This design was run with modified .lib files in place of the original ASAP7 PDK's. Gate delays, capacitances and power were changed (see the excerpt below), so these are not the results of the original ASAP7. The PDK's .lef, .gds and wire RC files are unchanged.

$ cat src/rtl/sprite_rom_arbiter_if.sv
// Requester-side bundle for sprite_rom_arbiter: level requests, packed addresses,
// lock hints in; one-hot grants, broadcast read data and one-hot read-valid out.
interface sprite_rom_arbiter_if #(
    parameter int NUM_REQ = 4,
    parameter int ADDR_W  = 8,
    parameter int DATA_W  = 2
);
    logic [NUM_REQ-1:0]        req;
    logic [NUM_REQ*ADDR_W-1:0] addr;
    logic [NUM_REQ-1:0]        lock;
    logic [NUM_REQ-1:0]        gnt;
    logic [DATA_W-1:0]         rdata;
    logic [NUM_REQ-1:0]        rvalid;

    modport master (
        output req, addr, lock,
        input  gnt, rdata, rvalid
    );

    modport slave (
        input  req, addr, lock,
        output gnt, rdata, rvalid
    );
endinterface

$ cat src/rtl/sprite_rom_arbiter.sv
// Round-robin arbiter sharing one synchronous sprite ROM read port among NUM_REQ
// pixel requesters; optional burst lock is enabled by defining SPRITE_ARB_LOCK_EN.
module sprite_rom_arbiter #(
    parameter int NUM_REQ  = 4,
    parameter int ADDR_W   = 8,
    parameter int DATA_W   = 2,
    parameter int ROM_LAT  = 1,
    parameter int LOCK_MAX = 16
) (
    input  logic                vga_clk,
    input  logic                reset_n,
    sprite_rom_arbiter_if.slave req_if,
    output logic [ADDR_W-1:0]   rom_address,
    input  logic [DATA_W-1:0]   rom_q,
    output logic                busy
);

    localparam int IDX_W = $clog2(NUM_REQ);
    localparam int DEPTH = ROM_LAT + 1;

    typedef struct packed {
        logic             valid;
        logic [IDX_W-1:0] idx;
    } tag_t;

    logic [IDX_W-1:0]     ptr_q, ptr_d;
    logic [NUM_REQ-1:0]   gnt_q, gnt_d;
    logic [ADDR_W-1:0]    rom_address_q, rom_address_d;
    logic [DATA_W-1:0]    rdata_q, rdata_d;
    logic [NUM_REQ-1:0]   rvalid_q, rvalid_d;
    tag_t [DEPTH-1:0]     tag_q, tag_d;

    logic [ADDR_W-1:0]    addr_arr [NUM_REQ];
    logic                 rr_valid, sel_valid;
    logic [IDX_W-1:0]     rr_sel, sel;

`ifdef SPRITE_ARB_LOCK_EN
    localparam int CNT_W = $clog2(LOCK_MAX + 1);
    logic [CNT_W-1:0]     lock_cnt_q, lock_cnt_d;
    logic [IDX_W-1:0]     last_idx_q, last_idx_d;
    logic                 lock_grant;
`else
    // Lock hint and its limit have no function in the pure round-robin build.
    logic                 lock_unused;
    assign lock_unused = ^{req_if.lock, LOCK_MAX};
`endif

    always_comb begin : unpack_addr
        for (int i = 0; i < NUM_REQ; i++) begin
            addr_arr[i] = req_if.addr[i*ADDR_W +: ADDR_W];
        end
    end

    // NOTE: every combinational output gets a default before any branch, so no latch is inferred.
    always_comb begin : rr_search
        logic [IDX_W-1:0] cand;
        rr_valid = 1'b0;
        rr_sel   = ptr_q;
        for (int k = 0; k < NUM_REQ; k++) begin
            cand = IDX_W'((32'(ptr_q) + k) % NUM_REQ);
            if (!rr_valid && req_if.req[cand]) begin
                rr_valid = 1'b1;
                rr_sel   = cand;
            end
        end
    end

    always_comb begin : arbitrate
        sel_valid = rr_valid;
        sel       = rr_sel;
`ifdef SPRITE_ARB_LOCK_EN
        // Re-grant the previous owner while it holds lock; count is of extra grants beyond the first.
        lock_grant = (|gnt_q) && req_if.req[last_idx_q] && req_if.lock[last_idx_q]
                     && (lock_cnt_q < CNT_W'(LOCK_MAX - 1));
        if (lock_grant) begin
            sel_valid = 1'b1;
            sel       = last_idx_q;
        end
        lock_cnt_d = lock_grant ? lock_cnt_q + 1'b1 : '0;
        last_idx_d = sel_valid ? sel : last_idx_q;
`endif

        gnt_d         = '0;
        ptr_d         = ptr_q;
        rom_address_d = rom_address_q;
        if (sel_valid) begin
            gnt_d[sel]    = 1'b1;
            ptr_d         = (sel == IDX_W'(NUM_REQ - 1)) ? '0 : sel + 1'b1;
            rom_address_d = addr_arr[sel];
        end
    end

    always_comb begin : tag_pipe
        tag_d[0].valid = sel_valid;
        tag_d[0].idx   = sel;
        for (int i = 1; i < DEPTH; i++) begin
            tag_d[i] = tag_q[i-1];
        end

        rvalid_d = '0;
        rdata_d  = rdata_q;
        if (tag_q[DEPTH-1].valid) begin
            rvalid_d[tag_q[DEPTH-1].idx] = 1'b1;
            rdata_d                      = rom_q;
        end
    end

    always_comb begin : busy_or
        busy = 1'b0;
        for (int i = 0; i < DEPTH; i++) begin
            busy = busy | tag_q[i].valid;
        end
    end

    // NOTE: sequential state uses non-blocking assignments only; the tag pipeline is
    // reset too, because a stale valid bit would fire rvalid for a discarded read.
    always_ff @(posedge vga_clk or negedge reset_n) begin
        if (!reset_n) begin
            ptr_q         <= '0;
            gnt_q         <= '0;
            rom_address_q <= '0;
            rdata_q       <= '0;
            rvalid_q      <= '0;
            tag_q         <= '0;
`ifdef SPRITE_ARB_LOCK_EN
            lock_cnt_q    <= '0;
            last_idx_q    <= '0;
`endif
        end else begin
            ptr_q         <= ptr_d;
            gnt_q         <= gnt_d;
            rom_address_q <= rom_address_d;
            rdata_q       <= rdata_d;
            rvalid_q      <= rvalid_d;
            tag_q         <= tag_d;
`ifdef SPRITE_ARB_LOCK_EN
            lock_cnt_q    <= lock_cnt_d;
            last_idx_q    <= last_idx_d;
`endif
        end
    end

    assign req_if.gnt    = gnt_q;
    assign req_if.rdata  = rdata_q;
    assign req_if.rvalid = rvalid_q;
    assign rom_address   = rom_address_q;

endmodule

$ cat src/flat_wrapper.sv
// flat-port wrapper written by rule: the top's interface ports become plain ports
module sprite_rom_arbiter_flat 
#(
    parameter int NUM_REQ  = 4,
    parameter int ADDR_W   = 8,
    parameter int DATA_W   = 2,
    parameter int ROM_LAT  = 1,
    parameter int LOCK_MAX = 16
)
  (vga_clk, reset_n, rom_address, rom_q, busy, req_if_req, req_if_addr, req_if_lock, req_if_gnt, req_if_rdata, req_if_rvalid);
  sprite_rom_arbiter_if #(.NUM_REQ(NUM_REQ), .ADDR_W(ADDR_W), .DATA_W(DATA_W)) req_if_i ();
  input  logic vga_clk;
  input  logic reset_n;
  output logic [ADDR_W-1:0] rom_address;
  input  logic [DATA_W-1:0] rom_q;
  output logic busy;
  input wire logic [$bits(req_if_i.req)-1:0] req_if_req;
  input wire logic [$bits(req_if_i.addr)-1:0] req_if_addr;
  input wire logic [$bits(req_if_i.lock)-1:0] req_if_lock;
  output wire logic [$bits(req_if_i.gnt)-1:0] req_if_gnt;
  output wire logic [$bits(req_if_i.rdata)-1:0] req_if_rdata;
  output wire logic [$bits(req_if_i.rvalid)-1:0] req_if_rvalid;
  assign req_if_i.req = req_if_req;
  assign req_if_i.addr = req_if_addr;
  assign req_if_i.lock = req_if_lock;
  assign req_if_gnt = req_if_i.gnt;
  assign req_if_rdata = req_if_i.rdata;
  assign req_if_rvalid = req_if_i.rvalid;
  sprite_rom_arbiter #(.NUM_REQ(NUM_REQ), .ADDR_W(ADDR_W), .DATA_W(DATA_W), .ROM_LAT(ROM_LAT), .LOCK_MAX(LOCK_MAX)) u_core (.vga_clk(vga_clk), .reset_n(reset_n), .req_if(req_if_i), .rom_address(rom_address), .rom_q(rom_q), .busy(busy));
endmodule
$ cat config.mk
export PLATFORM = asap7
export DESIGN_NAME = sprite_rom_arbiter_flat
export DESIGN_NICKNAME = d
export VERILOG_FILES = /design/src/rtl/sprite_rom_arbiter_if.sv /design/src/rtl/sprite_rom_arbiter.sv /design/src/flat_wrapper.sv
export SDC_FILE = /design/constraint.sdc
export NUM_CORES = 1
export LEC_CHECK = 0
export ABC_AREA = 1
export BUFFER_PORTS_ARGS = -buffer_cell BUFx2_ASAP7_75t_R
export CORE_UTILIZATION = 48
export CORNER = TC
export DETAILED_ROUTE_END_ITERATION = 8
export GPL_TIMING_DRIVEN = 1
export PLACE_DENSITY = 0.71
export SLEW_MARGIN = 20
export SYNTH_ARGS = -nofsm -noshare
export SYNTH_HDL_FRONTEND = slang
export SYNTH_SLANG_ARGS = --single-unit
export TC_NLDM_LIB_FILES = /design/modified/asap7sc7p5t_AO_RVT_TT_nldm_211120.lib /design/modified/asap7sc7p5t_INVBUF_RVT_TT_nldm_220122.lib /design/modified/asap7sc7p5t_OA_RVT_TT_nldm_211120.lib /design/modified/asap7sc7p5t_SIMPLE_RVT_TT_nldm_211120.lib /design/modified/asap7sc7p5t_SEQ_RVT_TT_nldm_220123.lib
$ cat constraint.sdc
# times in ps, capacitances in fF
create_clock -name vga_clk -period 920 [get_ports vga_clk]
set_clock_uncertainty 5 [all_clocks]
set_input_delay 230 -clock vga_clk [delete_from_list [all_inputs] [get_ports vga_clk]]
set_output_delay 230 -clock vga_clk [all_outputs]
set_load 3 [all_outputs]
$ cat asap7_excerpts/config.mk
# Some lines of asap7/config.mk
# The design's config.mk overrides what is set with ?=.
export DONT_USE_CELLS          = *x1p*_ASAP7* *xp*_ASAP7*
export DONT_USE_CELLS          += SDF* ICG*
export IO_PLACER_H             ?= M4
export IO_PLACER_V             ?= M5
export PLACE_DENSITY ?= 0.60
export MIN_ROUTING_LAYER       ?= M2
export MIN_CLK_ROUTING_LAYER   ?= M4
export MAX_ROUTING_LAYER       ?= M7
$ cat asap7_excerpts/tech.lef
# Some lines of asap7/lef/asap7_tech_1x_201209.lef
LAYER M1
  TYPE ROUTING ;
  DIRECTION VERTICAL ;
  PITCH 0.036 ;
  WIDTH 0.018 ;
END M1
LAYER M2
  TYPE ROUTING ;
  DIRECTION HORIZONTAL ;
  WIDTH 0.018 ;
  PITCH 0.045 0.036 ;
END M2
LAYER M3
  TYPE ROUTING ;
  DIRECTION VERTICAL ;
  PITCH 0.036 ;
  WIDTH 0.018 ;
END M3
LAYER M4
  TYPE ROUTING ;
  DIRECTION HORIZONTAL ;
  PITCH 0.048 ;
  WIDTH 0.024 ;
END M4
LAYER M5
  TYPE ROUTING ;
  DIRECTION VERTICAL ;
  PITCH 0.048 ;
  WIDTH 0.024 ;
END M5
LAYER M6
  TYPE ROUTING ;
  DIRECTION HORIZONTAL ;
  PITCH 0.064 ;
  WIDTH 0.032 ;
END M6
LAYER M7
  TYPE ROUTING ;
  DIRECTION VERTICAL ;
  PITCH 0.064 ;
  WIDTH 0.032 ;
  TYPE ROUTING ;
  DIRECTION VERTICAL ;
END M7
# Some lines of asap7/lef/asap7sc7p5t_28_R_1x_220121a.lef
SITE asap7sc7p5t
  CLASS CORE ;
  SIZE 0.054 BY 0.270 ;
END asap7sc7p5t
$ cat asap7_excerpts/setRC.tcl
# Some lines of asap7/setRC.tcl
# Resistance in kohm and capacitance in fF, per um of wire. Final timing uses extracted values instead.
set_layer_rc -layer M2 -resistance 4.62311E-02 -capacitance 1.84542E-01
set_layer_rc -layer M3 -resistance 3.63251E-02 -capacitance 1.53955E-01
set_layer_rc -layer M4 -resistance 2.03083E-02 -capacitance 1.89434E-01
set_layer_rc -layer M5 -resistance 1.93005E-02 -capacitance 1.71593E-01
set_layer_rc -layer M6 -resistance 1.18619E-02 -capacitance 1.76146E-01
set_layer_rc -layer M7 -resistance 1.25311E-02 -capacitance 1.47030E-01
set_wire_rc -signal -resistance 3.23151E-02 -capacitance 1.73323E-01
set_wire_rc -clock -resistance 5.13971E-02 -capacitance 1.44549E-01
$ cat asap7_excerpts/modified/cells.lib
/* modified .lib: these are not the original PDK's values */
/* An excerpt, not the whole library; the values are the modified ones that the flow read. It holds,
   for a selection of cell families, the type with the most instances after synthesis (run 1). It
   also covers part of the worst setup path after layout (run 1). Some of that path's arcs have
   their delay table, with only the index points near the path's slews and loads. Of an arc's
   conditions, only those that set its delay on the path are kept. The other tables are samples, cut
   to their first index points. All files have the units and conditions of the first. Other cells,
   attributes and tables are omitted. */
/* /design/modified/asap7sc7p5t_AO_RVT_TT_nldm_211120.lib (modified) */
library (asap7sc7p5t_AO_RVT_TT_nldm_211120) {
  delay_model : table_lookup;
  capacitive_load_unit (1,ff);
  leakage_power_unit : "1pW";
  time_unit : "1ps";
  voltage_unit : "1V";
  nom_voltage : 0.7;
  lu_table_template (delay_template_7x7_x1) {
    variable_1 : input_net_transition;
    variable_2 : total_output_net_capacitance;
  }
  cell (AOI21x1_ASAP7_75t_R) {
    area : 0.11664;
    leakage_power () {
      value : 72.3666;
    }
    pin (Y) {
      direction : output;
      function : "(!A1 * !B) + (!A2 * !B)";
      timing () {
        related_pin : "A2";
        timing_sense : negative_unate;
        timing_type : combinational;
        cell_rise (delay_template_7x7_x1) {
          index_1 ("10, 20, 40");
          index_2 ("0.72, 1.44, 2.88");
          values ( \
            "10.6947, 13.3296, 18.489", \
            "12.987, 15.7961, 20.9918", \
            "16.2623, 19.6476, 25.6117" \
          );
        }
      }
    }
    pin (A1) {
      direction : input;
      capacitance : 1.17927;
    }
    pin (A2) {
      direction : input;
      capacitance : 1.02109;
    }
    pin (B) {
      direction : input;
      capacitance : 1.20243;
    }
  }
}
/* /design/modified/asap7sc7p5t_INVBUF_RVT_TT_nldm_220122.lib (modified) */
library (asap7sc7p5t_INVBUF_RVT_TT_nldm_211120) {
  lu_table_template (delay_template_7x7_x1) {
    variable_1 : input_net_transition;
    variable_2 : total_output_net_capacitance;
  }
  power_lut_template (power_template_7x7_x1) {
    variable_1 : input_transition_time;
    variable_2 : total_output_net_capacitance;
  }
  cell (BUFx12f_ASAP7_75t_R) {
    area : 0.26244;
    leakage_power () {
      value : 671.207;
    }
    pin (Y) {
      direction : output;
      function : "A";
    }
    pin (A) {
      direction : input;
      capacitance : 2.24916;
    }
  }
  cell (BUFx2_ASAP7_75t_R) {
    area : 0.0729;
    pin (Y) {
      direction : output;
      function : "A";
      timing () {
        related_pin : "A";
        timing_sense : positive_unate;
        timing_type : combinational;
        cell_fall (delay_template_7x7_x1) {
          index_1 ("5, 10");
          index_2 ("2.88, 5.76");
          values ( \
            "29.4792, 36.6893", \
            "31.8178, 39.0287" \
          );
        }
      }
    }
    pin (A) {
      direction : input;
      capacitance : 0.512908;
    }
  }
  cell (INVx1_ASAP7_75t_R) {
    area : 0.04374;
    leakage_power () {
      value : 62.9253;
    }
    pin (Y) {
      direction : output;
      function : "!A";
      timing () {
        related_pin : "A";
        timing_sense : negative_unate;
        timing_type : combinational;
        cell_fall (delay_template_7x7_x1) {
          index_1 ("40, 80, 160");
          index_2 ("11.52, 23.04, 46.08");
          values ( \
            "77.7998, 131.558, 239.512", \
            "98.6525, 152.479, 260.295", \
            "133.587, 195.012, 302.914" \
          );
        }
      }
      internal_power () {
        related_pin : "A";
        rise_power (power_template_7x7_x1) {
          index_1 ("5, 10");
          index_2 ("0.72, 1.44, 2.88");
          values ( \
            "0.086319, 0.0885775, 0.0901033", \
            "0.0825283, 0.084659, 0.0853115" \
          );
        }
      }
    }
    pin (A) {
      direction : input;
      capacitance : 0.644725;
    }
  }
}
/* /design/modified/asap7sc7p5t_OA_RVT_TT_nldm_211120.lib (modified) */
library (asap7sc7p5t_OA_RVT_TT_nldm_211120) {
  lu_table_template (delay_template_7x7_x1) {
    variable_1 : input_net_transition;
    variable_2 : total_output_net_capacitance;
  }
  power_lut_template (power_template_7x7_x1) {
    variable_1 : input_transition_time;
    variable_2 : total_output_net_capacitance;
  }
  cell (OAI21x1_ASAP7_75t_R) {
    area : 0.11664;
    leakage_power () {
      value : 81.2493;
    }
    pin (Y) {
      direction : output;
      function : "(!A1 * !A2) + (!B)";
      timing () {
        related_pin : "B";
        timing_sense : negative_unate;
        timing_type : combinational;
        when : "(!A1 * A2)";
        cell_fall (delay_template_7x7_x1) {
          index_1 ("10, 20, 40");
          index_2 ("0.72, 1.44");
          values ( \
            "7.85233, 9.506", \
            "9.9344, 12.005", \
            "12.7828, 15.5548" \
          );
        }
      }
      internal_power () {
        related_pin : "B";
        when : "(!A1 * A2)";
        rise_power (power_template_7x7_x1) {
          index_1 ("5, 10");
          index_2 ("0.72, 1.44, 2.88");
          values ( \
            "0.20401, 0.206201, 0.209722", \
            "0.198067, 0.202036, 0.203478" \
          );
        }
      }
    }
    pin (A1) {
      direction : input;
      capacitance : 1.20139;
    }
    pin (A2) {
      direction : input;
      capacitance : 1.0287;
    }
    pin (B) {
      direction : input;
      capacitance : 1.35075;
    }
  }
}
/* /design/modified/asap7sc7p5t_SIMPLE_RVT_TT_nldm_211120.lib (modified) */
library (asap7sc7p5t_SIMPLE_RVT_TT_nldm_211120) {
  lu_table_template (delay_template_7x7_x1) {
    variable_1 : input_net_transition;
    variable_2 : total_output_net_capacitance;
  }
  cell (AND2x2_ASAP7_75t_R) {
    area : 0.08748;
    leakage_power () {
      value : 118.331;
    }
    pin (Y) {
      direction : output;
      function : "(A * B)";
      timing () {
        related_pin : "B";
        timing_sense : positive_unate;
        timing_type : combinational;
        cell_fall (delay_template_7x7_x1) {
          index_1 ("10, 20, 40, 80");
          index_2 ("1.44, 2.88");
          values ( \
            "17.8002, 20.4762", \
            "20.9603, 23.619", \
            "26.516, 29.2669", \
            "34.3412, 37.2718" \
          );
        }
      }
    }
    pin (A) {
      direction : input;
      capacitance : 0.560658;
    }
    pin (B) {
      direction : input;
      capacitance : 0.610534;
    }
  }
  cell (AND3x1_ASAP7_75t_R) {
    area : 0.08748;
    pin (Y) {
      direction : output;
      function : "(A * B * C)";
      timing () {
        related_pin : "A";
        timing_sense : positive_unate;
        timing_type : combinational;
        cell_rise (delay_template_7x7_x1) {
          index_1 ("10, 20, 40");
          index_2 ("5.76, 11.52, 23.04");
          values ( \
            "38.927, 58.5811, 97.6487", \
            "41.3305, 61.0147, 100.096", \
            "45.7056, 65.3576, 104.45" \
          );
        }
      }
    }
    pin (A) {
      direction : input;
      capacitance : 0.684116;
    }
    pin (B) {
      direction : input;
      capacitance : 0.641497;
    }
    pin (C) {
      direction : input;
      capacitance : 0.640656;
    }
  }
  cell (NAND2x1_ASAP7_75t_R) {
    area : 0.08748;
    leakage_power () {
      value : 60.2154;
    }
    pin (Y) {
      direction : output;
      function : "(!A) + (!B)";
      timing () {
        related_pin : "A";
        timing_sense : negative_unate;
        timing_type : combinational;
        cell_rise (delay_template_7x7_x1) {
          index_1 ("5, 10, 20");
          index_2 ("0.72, 1.44, 2.88");
          values ( \
            "15.6694, 20.1454, 28.8754", \
            "18.2597, 22.8825, 31.5835", \
            "23.7836, 28.3193, 37.128" \
          );
        }
      }
    }
    pin (A) {
      direction : input;
      capacitance : 1.30704;
    }
    pin (B) {
      direction : input;
      capacitance : 1.30724;
    }
  }
  cell (NOR2x2_ASAP7_75t_R) {
    area : 0.1458;
    leakage_power () {
      value : 103.399;
    }
    pin (Y) {
      direction : output;
      function : "(!A * !B)";
      timing () {
        related_pin : "A";
        timing_sense : negative_unate;
        timing_type : combinational;
        cell_rise (delay_template_7x7_x1) {
          index_1 ("5, 10, 20");
          index_2 ("1.44, 2.88, 5.76");
          values ( \
            "12.3464, 16.133, 23.5831", \
            "14.3208, 18.132, 25.6193", \
            "17.4352, 21.692, 29.2359" \
          );
        }
      }
    }
    pin (A) {
      direction : input;
      capacitance : 2.2011;
    }
    pin (B) {
      direction : input;
      capacitance : 2.33795;
    }
  }
  cell (OR2x2_ASAP7_75t_R) {
    area : 0.08748;
    leakage_power () {
      value : 88.6097;
    }
    pin (Y) {
      direction : output;
      function : "(A) + (B)";
      timing () {
        related_pin : "A";
        timing_sense : positive_unate;
        timing_type : combinational;
        cell_rise (delay_template_7x7_x1) {
          index_1 ("5, 10, 20");
          index_2 ("1.44, 2.88");
          values ( \
            "19.6246, 23.203", \
            "21.4958, 25.0911", \
            "25.0675, 28.6164" \
          );
        }
      }
    }
    pin (A) {
      direction : input;
      capacitance : 0.668866;
    }
    pin (B) {
      direction : input;
      capacitance : 0.687408;
    }
  }
  cell (TIEHIx1_ASAP7_75t_R) {
    area : 0.04374;
    leakage_power () {
      value : 0.824223;
    }
    pin (H) {
      direction : output;
      function : "1";
    }
  }
  cell (XNOR2x1_ASAP7_75t_R) {
    area : 0.17496;
    leakage_power () {
      value : 171.938;
    }
    pin (Y) {
      direction : output;
      function : "(A * B) + (!A * !B)";
      timing () {
        related_pin : "A";
        timing_sense : positive_unate;
        timing_type : combinational;
        when : "B";
        cell_rise (delay_template_7x7_x1) {
          index_1 ("5, 10");
          index_2 ("0.72, 1.44, 2.88");
          values ( \
            "23.4442, 26.0871, 30.3042", \
            "25.1902, 27.7168, 32.0309" \
          );
        }
      }
    }
    pin (A) {
      direction : input;
      capacitance : 2.12738;
    }
    pin (B) {
      direction : input;
      capacitance : 2.12289;
    }
  }
}
/* /design/modified/asap7sc7p5t_SEQ_RVT_TT_nldm_220123.lib (modified) */
library (asap7sc7p5t_SEQ_RVT_TT_nldm_220123) {
  lu_table_template (delay_template_7x7) {
    variable_1 : input_net_transition;
    variable_2 : total_output_net_capacitance;
  }
  power_lut_template (passive_power_template_7x1) {
    variable_1 : input_transition_time;
  }
  cell (DFFASRHQNx1_ASAP7_75t_R) {
    area : 0.37908;
    leakage_power () {
      value : 340.495;
    }
    pin (QN) {
      direction : output;
      function : "IQN";
      timing () {
        related_pin : "CLK";
        timing_sense : non_unate;
        timing_type : rising_edge;
        cell_rise (delay_template_7x7) {
          index_1 ("5, 10");
          index_2 ("0.72, 1.44, 2.88");
          values ( \
            "42.0545, 46.3075, 53.3013", \
            "43.4688, 47.7204, 54.7189" \
          );
        }
      }
    }
    pin (CLK) {
      direction : input;
      capacitance : 0.435125;
      internal_power () {
        when : "(!D * !RESETN * !SETN * !QN)";
        rise_power (passive_power_template_7x1) {
          index_1 ("5, 10");
          values ( \
            "0.275024, 0.272031" \
          );
        }
      }
    }
    pin (D) {
      direction : input;
      capacitance : 0.527978;
    }
    pin (RESETN) {
      direction : input;
      capacitance : 0.695403;
    }
    pin (SETN) {
      direction : input;
      capacitance : 1.01468;
    }
    ff (IQN,IQNN) {
      clear : "!SETN";
      clocked_on : "CLK";
      next_state : "!D";
      preset : "!RESETN";
    }
  }
}
Results with the modified .lib:
# The excerpt's cells in the synthesized netlist (run 1)

Instances and area:

| library cell                  | count | area of all instances (µm²) |
|---|---|---|
| OAI21x1                       | 54    | 6.299 |
| INVx1                         | 49    | 2.143 |
| DFFASRHQNx1                   | 26    | 9.856 |
| AOI21x1                       | 15    | 1.750 |
| AND2x2                        | 15    | 1.312 |
| AND3x1                        | 9     | 0.787 |
| NAND2x1                       | 8     | 0.700 |
| BUFx12f                       | 5     | 1.312 |
| NOR2x2                        | 3     | 0.437 |
| OR2x2                         | 2     | 0.175 |
| BUFx2                         | 2     | 0.146 |
| XNOR2x1                       | 1     | 0.175 |
| TIEHIx1                       | 1     | 0.044 |
| types not in the excerpt (19) | 44    | 5.526 |
| total                         | 234   | 30.662 |

# Worst setup path after layout (run 1), arc by arc

Extracted parasitics: loads include the wires, and delays are computed at the effective capacitance, not at the whole load.

Path type: input to register
Arrival at the input port: 230.0 ps

Arcs:

| library cell | arc     | edge in and out | input wire delay (ps) | slew at the input (ps) | output load (fF) | cell delay (ps) |
|---|---|---|---|---|---|---|
| BUFx2        | A to Y  | fall to fall    | 0.0                   | 0.1                    | 4.96             | 32.1 |
| AND2x2       | B to Y  | fall to fall    | 0.4                   | 30.5                   | 1.97             | 24.8 |
| INVx1        | A to Y  | fall to rise    | 0.1                   | 14.8                   | 1.40             | 19.1 |
| OAI21x1      | B to Y  | rise to fall    | 0.1                   | 23.7                   | 1.09             | 11.6 |
| OAI21x1      | A2 to Y | fall to rise    | 0.1                   | 28.5                   | 5.88             | 29.1 |
| OA21x2       | B to Y  | rise to rise    | 0.8                   | 55.7                   | 3.30             | 29.0 |
| AND3x1       | A to Y  | rise to rise    | 0.4                   | 16.9                   | 14.31            | 68.0 |
| INVx1        | A to Y  | rise to fall    | 1.2                   | 118.0                  | 16.33            | 138.4 |
| AND2x4       | A to Y  | fall to fall    | 0.7                   | 194.2                  | 2.42             | 49.9 |
| AOI21x1      | A2 to Y | fall to rise    | 0.1                   | 12.8                   | 1.37             | 13.7 |
| OAI21x1      | B to Y  | rise to fall    | 0.1                   | 27.0                   | 0.59             | 10.5 |

Arrival time: 660.2 ps
Data required time: 979.6 ps
Slack: 319.3 ps

Results with the modified .lib:
==> metrics.txt, run 1 <==
result of the run=complete, no violations; adder-cell area share of the yosys netlist=0%; total count of hold-check failures in the final report=0; sequence of cells on the critical path=BUFx2 > AND2x2 > INVx1 > OAI21x1 > OAI21x1 > OA21x2 > AND3x1 > INVx1 > AND2x4 > AOI21x1 > OAI21x1; synthesized-area fraction occupied by and/or/nand/nor cells=between 10% and 20%; Worst path slowest cell=INVx1; sum of M4 wire segment lengths after detailed routing=~50 um; achievable frequency=1.665 GHz; minimum hold slack=about 36 ps; ratio of final minimum period to clock period=between 60% and 70%; via count normalized by instance count=around 5.8; classification of the worst-slack hold path=reg2reg; routability cong.=roughly 0.55; post-synth top area share=approximately a third; biggest area contributors in the synthesized netlist=DFFASRHQNx1, OAI21x1, INVx1; global-route wire length before repair=903 um; combinational family with the most area after synthesis=compound AO/OA/AOI/OAI gates; synthesized area=between 30 and 40 um^2; M3 routed wirelength=roughly 260 um; area of the multi-input gates=16.34 um^2; CTS buffer count=3; number of placed I/O pins=63; root buffer cell=BUFx2; TritonCTS clock tree=done; width of the die=around 10 um; fin worst setup slack=between 300 and 400 ps; HPWL after detailed placement=448.8 um; total non-filler cell area in the finished layout=about 36 um^2; cell count of the worst hold path=1; Register-to-Register Setup Slack=between 300 and 400 ps; post-synthesis compound-gate area fraction=a little under two fifths; Initial Utilization=about half; maximum net fanout on the critical path=13; M2 WL=about 200 um; post-detailed-route DRC marker count=0; average routed wire per standard cell=approximately 1.5 um; worst-case headroom to the max-slew limit=a little over a quarter; Post CTS Setup Buffer Count=0; final critical delay including setup and external delays=approximately 600 ps; vias in the first global route=2107; Worst-Skew Late Latency=approximately 70 ps; Antenna diodes=0; final setup violation count=0; Synth async-reset ratio=100.0%; biggest area consumer among synthesized cells=DFFASRHQNx1; Critical Path Source Type=input port; Avg Synthesized Cell Area=0.1310 um^2; data required time at the worst endpoint=roughly 980 ps; Max stage delay on crit path=approximately 140 ps; register bit total from synthesis=26; Die Ht=9.992 um; pin count of the biggest net entering global routing=27; CTS H-tree lvls=1; length in cells of the worst reg-to-reg path=9; total core area=just over 60 um^2; count of input and output buffers=58; synth warn=1; Die Outline Area=roughly 100 um^2; share of the yosys chip area belonging to registers=between 30 and 40%; clock slew at reported path FFs=56 ps; wire length reported by the detailed router=between 500 and 600 um; max-slew violation total from the final report=0; Resized cells post-CTS=0; routed vias=about 2100; total of hold buffers inserted after clock tree synthesis=0; placed standard-cell area=roughly 36 um^2; start-to-end type of the worst setup path=in2reg; worst setup slack after placement=between 200 and 250 ps; area share of xor/xnor cells in the synthesized design=under 10%; unique cell type count in the Yosys netlist=32; global-route congestion overflow total=0; Layout Nets=355; Max clock buf depth=2; CTS sink cnt=26; number of routed nets with antenna violations=0; Synth Flop Type=DFFASRHQNx1; post-synthesis cell count=approximately 230; Crit path top cell by count=OAI21x1; fill cell instance count of the final layout=between 300 and 400; measured slew at the worst slew-check pin=between 200 and 250 ps; endpoint arrival time on the critical path=roughly 660 ps; number of cell rows=29; fraction of layout cells with a size suffix above 1=between 30% and 40%; max-cap viol count=0; type of element capturing the critical path=flip-flop; total global-route track usage=under 10%; Pre-Repair DR Iteration Count=2; summed negative setup slack over all endpoints=0 ps; Iteration-0 DRC Markers=27; setup repair after global routing missed its margin=false; area added between synthesis and finish=17.45%; sequential cell area=roughly 10 um^2
[per-layer routing]
metal,GRT usage (%),vias to the layer above,part of all wire (%)
M7,0,-,0
M6,0,0,0
M5,2.999,0,5.8
M4,1.520,31,9.3
M3,13.92,116,48
M2,14.87,1113,36
M1,-,886,-
[area by class of cell]
cell class / count / share of cell area (%)
Multi-Input combinational cell: 144 / 45.38
Sequential cell: 26 / 27.37
Timing Repair Buffer: 58 / 11.74
Inverter: 52 / 6.842
Tap cell: 58 / 4.696
Tie cell: 26 / 3.158
Clock buffer: 3 / 0.6073
Clock inverter: 1 / 0.2024
[cells in the mapped netlist (2+ instances only)]
cell	number
OA21x2	7
INVx1	49
AOI21x1	15
AND2x2	15
NAND2x1	8
AO21x1	3
AOI211x1	9
NOR2x1	3
AND2x4	3
BUFx6f	2
AND4x1	2
DFFASRHQNx1	26
AND3x1	9
NOR2x2	3
BUFx2	2
OR2x2	2
OAI21x1	54
OAI22x1	4
BUFx12f	5
[sequential cells by signal, indices dropped and copies added (netlist names)]
register,count
u_core.ptr_q,2
u_core.req_if.gnt,4
u_core.req_if.rdata,2
u_core.req_if.rvalid,4
u_core.rom_address,8
u_core.tag_d,3
u_core.tag_q,3
[metrics by stage]
step / utilization, % / instances
floorplan: - / 259
global placement: 57.47 / 364
finish: 57.94 / 368
global route: 57.94 / 368
detailed placement: 57.47 / 364
CTS: 57.94 / 368
[path summary, 6_finish.rpt]
check,start,endpoint
hold / removal,u_core.tag_d[4],u_core.tag_q[4]
hold reg to reg,u_core.tag_d[4],u_core.tag_q[4]
setup reg to reg,u_core.ptr_q[0],u_core.ptr_q[1]
setup / recovery,req_if_req[0],u_core.ptr_q[1]
max in group asynchronous,reset_n,u_core.req_if.rvalid[2]
min in group asynchronous,reset_n,u_core.rom_address[5]
[cell usage in the layout (no fill, tap or decap), drive strengths merged, types with 2 or more instances in the layout]
cell | netlist | routed
OA21 | 7 | 7
AOI211 | 9 | 9
OAI22 | 4 | 4
INV | 52 | 53
NAND2 | 8 | 8
AND2 | 18 | 18
AND3 | 10 | 10
TIEHI | 1 | 26
OAI21 | 54 | 54
AOI21 | 15 | 15
AND4 | 3 | 3
NOR2 | 6 | 6
AO21 | 4 | 4
OR2 | 2 | 2
DFFASRHQN | 26 | 26
BUF | 11 | 61
[cells by family (layout without fill, tap and decap cells)]
family / Yosys count / count (layout)
xor+xnor: 2 / 2
simple gates: 49 / 49
other cells: 1 / 26
compound gates: 93 / 93
flops: 26 / 26
buf+inv: 63 / 114
[critical path, delay by kind of cell]
family / cells / cell delay [ps]
buf+inv: 3 / 190
compound gates: 5 / 94
simple gates: 3 / 143
Power of run 1 is left out: the tool's default activity adds up to more than one toggle a clock period on the data nets, which glitch-free logic cannot reach.
==> run 2: changes to the inputs <==
--- a/config.mk
+++ b/config.mk
@@ -11,7 +11,7 @@
 export CORNER = TC
 export DETAILED_ROUTE_END_ITERATION = 8
 export GPL_TIMING_DRIVEN = 1
-export PLACE_DENSITY = 0.71
+export PLACE_DENSITY = 0.74
 export SLEW_MARGIN = 20
 export SYNTH_ARGS = -nofsm -noshare
 export SYNTH_HDL_FRONTEND = slang
==> constraint.sdc (replaced) <==
# times in ps, capacitances in fF
create_clock -name vga_clk -period 520 [get_ports vga_clk]
set_clock_uncertainty 5 [all_clocks]
set_input_delay 130 -clock vga_clk [delete_from_list [all_inputs] [get_ports vga_clk]]
set_output_delay 130 -clock vga_clk [all_outputs]
set_load 3 [all_outputs]
Results with the modified .lib:
==> run 2 against run 1 <==
Die area stayed put. Register-to-register slack worse by 240 ps. Via count is 2.6% higher. Critical path depth is 3 lower. Non-clock buffer count is 3 higher. First-iteration DRC count is 15% lower. Worst setup slack worse by 220 ps. Final area is 1.1% higher. Utilization is 0.61 points higher.
==> metrics.txt, run 2 (same netlist as run 1, synthesis figures left out) <==
result of the run=complete, no violations; Max clock buf depth=2; post-detailed-route DRC marker count=0; average routed wire per standard cell=1.474 um; Worst-Skew Late Latency=about 69 ps; Layout Nets=around 360; maximum net fanout on the critical path=19; type of element capturing the critical path=flip-flop; area added between synthesis and finish=18.69%; root buffer cell=BUFx2; CTS buffer count=3; total core area=a little over 60 um^2; CTS H-tree lvls=1; vias in the first global route=between 2000 and 2500; Die Outline Area=approximately 100 um^2; final setup violation count=0; measured slew at the worst slew-check pin=147.3 ps; Antenna diodes=0; fill cell instance count of the final layout=~360; CTS sink cnt=26; worst setup slack after placement=about 60 ps; width of the die=~10 um; routed vias=about 2200; global-route wire length before repair=between 900 and 1000 um; count of input and output buffers=58; max-cap viol count=0; summed negative setup slack over all endpoints=0 ps; Post CTS Setup Buffer Count=0; start-to-end type of the worst setup path=reg2reg; total count of hold-check failures in the final report=0; Iteration-0 DRC Markers=23; number of flip-flops under the largest register name=8; Resized cells post-CTS=0; classification of the worst-slack hold path=reg2reg; Initial Utilization=between 40% and 50%; fin worst setup slack=roughly 100 ps; TritonCTS clock tree=done; final critical delay including setup and external delays=~420 ps; number of routed nets with antenna violations=0; endpoint arrival time on the critical path=472 ps; total global-route track usage=~7.0%; commonest non-fill, non-tap cells in the layout=BUFx2, OAI21x1, INVx1, DFFASRHQNx1, TIEHIx1; HPWL after detailed placement=around 450 um; via count normalized by instance count=between 5 and 6; data required time at the worst endpoint=roughly 570 ps; Die Ht=9.992 um; number of placed I/O pins=63; achievable frequency=between 2 and 2.5 GHz; wire length reported by the detailed router=roughly 550 um; setup repair after global routing missed its margin=false; Critical Path Source Type=flip-flop; pin count of the biggest net entering global routing=27; clock slew at reported path FFs=~56 ps; routability cong.=between 0.5 and 0.6; fraction of layout cells with a size suffix above 1=between 30% and 40%; max-slew violation total from the final report=0; ratio of final minimum period to clock period=about four fifths; Pre-Repair DR Iteration Count=2; number of cell rows=29; worst-case headroom to the max-slew limit=53.98%; global-route congestion overflow total=0; most common cell after layout, fill and taps aside=BUFx2; total of hold buffers inserted after clock tree synthesis=0
## run 2: cell count changes in the layout (fill, tap and decap cells not counted), sizes merged
cell / before / now
BUF: 61 / 64
## run 2: routing by layer
metal | part of all wire, % | routed length, um | GRT usage [%]
M7 | 0 | 0 | 0
M6 | 0 | 0 | 0
M5 | 6.2 | 34 | 3.042
M4 | 6.9 | 38 | 1.274
M3 | 51 | 281 | 15.08
M2 | 35 | 193 | 14.19
## run 2: final timing paths
path / end / slack [ps] / depth (start not counted) / start
min in group asynchronous: u_core.rom_address[7] / 84 / 1 / reset_n
max in group asynchronous: u_core.req_if.gnt[1] / 395 / 1 / reset_n
hold reg to reg: u_core.tag_q[4] / 36 / 1 / u_core.tag_d[4]
setup / recovery: u_core.rom_address[3] / 98 / 8 / u_core.ptr_q[0]
hold / removal: u_core.tag_q[4] / 36 / 1 / u_core.tag_d[4]
setup reg to reg: u_core.rom_address[3] / 98 / 8 / u_core.ptr_q[0]
## run 2: worst max-delay path, cell delays in order, from the launching register on
cell and delay (ps):
DFFASRHQNx1 58, BUFx6f 47, XNOR2x1 64, AND2x2 35, OA21x2 24, AND4x1 61
AOI21x1 59, AOI211x1 31, OAI21x1 14
## run 2: through the flow
step / util (%) / hold WS, ps / area [um^2] / cells
finish: 58.55 / 36.48 / 36.39 / 371
global route: 58.55 / 38.05 / 36.39 / 371
CTS: 58.55 / 37.19 / 36.39 / 371
detailed placement: 58.08 / 38.46 / 36.10 / 367
global placement: 58.08 / 38.22 / 36.10 / 367
floorplan: - / 37.79 / 31.76 / 259
## run 2: area by class of cell
cell class                 instances  area (um^2)  area share (%)
inverter                          52        2.464           6.771
timing repair buffer              61        4.607           12.66
clock buffer                       3       0.2187          0.6010
tie                               26        1.137           3.125
multi-input combinational        144        16.34           44.91
clock inverter                     1      0.07290          0.2003
sequential                        26        9.856           27.08
tap                               58        1.691           4.647
Power of run 2 is left out for the same reason.
==> run 3: changes to the inputs <==
==> constraint.sdc (replaced) <==
# times in ps, capacitances in fF
create_clock -name vga_clk -period 380 [get_ports vga_clk]
set_clock_uncertainty 5 [all_clocks]
set_input_delay 95 -clock vga_clk [delete_from_list [all_inputs] [get_ports vga_clk]]
set_output_delay 95 -clock vga_clk [all_outputs]
set_load 3 [all_outputs]
Results with the modified .lib:
==> run 3 against run 2 <==
Hold slack improved by 1.4 ps. Sequential share of layout area decreased by 1.4 points. Utilization increased by 3.2 points. Via count increased by 4.3%. Non-clock buffer count increased by 19. Die area unchanged. Final area increased by 5.5%. Critical path depth increased by 2. Register-to-register slack got worse by 84 ps. Critical endpoint is now u_core.rom_address[7]. Largest cell class unchanged.
==> metrics.txt, run 3 (same netlist as run 1, synthesis figures left out) <==
global-route wire length before repair=974 um; achievable frequency=between 2 and 3 GHz; launching element of the worst setup path=u_core.ptr_q[0]; classification of the worst-slack hold path=reg2reg; Pre-Repair DR Iteration Count=2; fill cell instance count of the final layout=~360; type of element capturing the critical path=flip-flop; average routed wire per standard cell=between 1 and 1.5 um; number of placed I/O pins=63; total non-filler cell area in the finished layout=38.39 um^2; M4 global-route usage=approximately 1.3%; routed vias=~2300; clock slew at reported path FFs=about 57 ps; Die Outline Area=approximately 100 um^2; placed standard-cell area=about 37 um^2; Max clock buf depth=2; maximum net fanout on the critical path=15; endpoint arrival time on the critical path=416 ps; reg-to-reg critical path startpoint=u_core.ptr_q[0]; CTS buffer count=3; result of the run=complete, no violations; routability cong.=about 0.53; max-cap viol count=0; Die Ht=between 9 and 10 um; total core area=roughly 62 um^2; final critical delay including setup and external delays=366.5 ps; CTS H-tree lvls=1; GR M2 Demand/Resource=between 10% and 20%; fin worst setup slack=approximately 14 ps; area added between synthesis and finish=25.20%; width of the die=between 9 and 10 um; via count normalized by instance count=a little under 6; sequential cell area=a little under 10 um^2; CTS sink cnt=26; total count of hold-check failures in the final report=0; M3 routed wirelength=279 um; final setup violation count=0; wire length reported by the detailed router=around 570 um; data required time at the worst endpoint=between 400 and 500 ps; fraction of layout cells with a size suffix above 1=between 30% and 40%; vias in the first global route=2260; Worst-Skew Late Latency=70 ps; M2 WL=205 um; beginning of the worst hold path=u_core.tag_d[4]; Top Usage Layer GRT=M2; HPWL after detailed placement=481.6 um; setup repair after global routing missed its margin=false; number of routed nets with antenna violations=0; count of input and output buffers=between 50 and 60; post-detailed-route DRC marker count=0; Critical Path Source Type=flip-flop; start-to-end type of the worst setup path=reg2reg; root buffer cell=BUFx2; ratio of final minimum period to clock period=around 96%; Iteration-0 DRC Markers=36; TritonCTS clock tree=done; global-route congestion overflow total=0; measured slew at the worst slew-check pin=145.3 ps; commonest non-fill, non-tap cells in the layout=BUFx2, OAI21x1, INVx1, DFFASRHQNx1, TIEHIx1; GRT M3 Usage=14.93%; sum of M4 wire segment lengths after detailed routing=approximately 40 um; number of cell rows=29; area of the multi-input gates=around 16 um^2; Antenna diodes=0; Layout Nets=around 380; pin count of the biggest net entering global routing=27; minimum hold slack=about 38 ps; max-slew violation total from the final report=0; worst-case headroom to the max-slew limit=a little over half; total global-route track usage=7.470%; Initial Utilization=49.33%; most common cell after layout, fill and taps aside=BUFx2; number of flip-flops under the largest register name=8; worst setup slack after placement=-6.250 ps
[run 3: cell types whose count changed in the layout (fill, tap and decap cells not counted), sizes merged]
cell,before,now
BUF,64,83
[run 3: final timing paths]
path                                         endpoint  slack [ps]  cells past startpoint
max in group asynchronous             u_core.tag_q[4]         290                      1
worst min-delay path                  u_core.tag_q[4]          38                      1
min in group asynchronous       u_core.rom_address[0]          47                      1
worst min register to register        u_core.tag_q[4]          38                      1
worst max register to register  u_core.rom_address[7]          14                     10
worst max-delay path            u_core.rom_address[7]          14                     10
[run 3: layer usage]
metal | share of wire (%) | vias to the layer above
M7 | 0 | -
M6 | 0 | 0
M5 | 8.0 | 0
M4 | 7.0 | 37
M3 | 49 | 103
M2 | 36 | 1225
M1 | - | 930
[run 3: layout make-up]
cell class / count / area share, %
Timing Repair Buffer: 80 / 17.20
Clock inverter: 1 / 0.1899
Multi-Input combinational cell: 144 / 42.58
Clock buffer: 3 / 0.5697
Inverter: 52 / 6.419
Sequential cell: 26 / 25.67
Tap cell: 58 / 4.406
Tie cell: 26 / 2.962
[run 3: worst max-delay path, cell delays in order, from the launching register on]
cell and delay [ps]:
DFFASRHQNx1 68, BUFx12f 42, INVx6 26, AOI21x1 16, BUFx3 30, OAI21x1 8, OAI21x1 17, OR4x1 79
AOI21x1 23, AOI211x1 16, OAI21x1 14
[run 3: repair_timing]
action	CTS	global route
resized for setup	0	1
hold endpoints to repair	0	0
endpoints found under the setup margin	0	10
hold buffers	0	0
setup buffers	0	5
[run 3: through the flow]
stage / instances / utilization, % / setup TNS, ps
after detailed placement: 380 / 60.29 / -45.90
final: 390 / 61.76 / 0
after CTS: 384 / 60.76 / 0
after floorplan: 259 / - / 0
after global placement: 380 / 60.29 / -4.607
after global routing: 390 / 61.76 / 0
Power of run 3 is left out for the same reason.
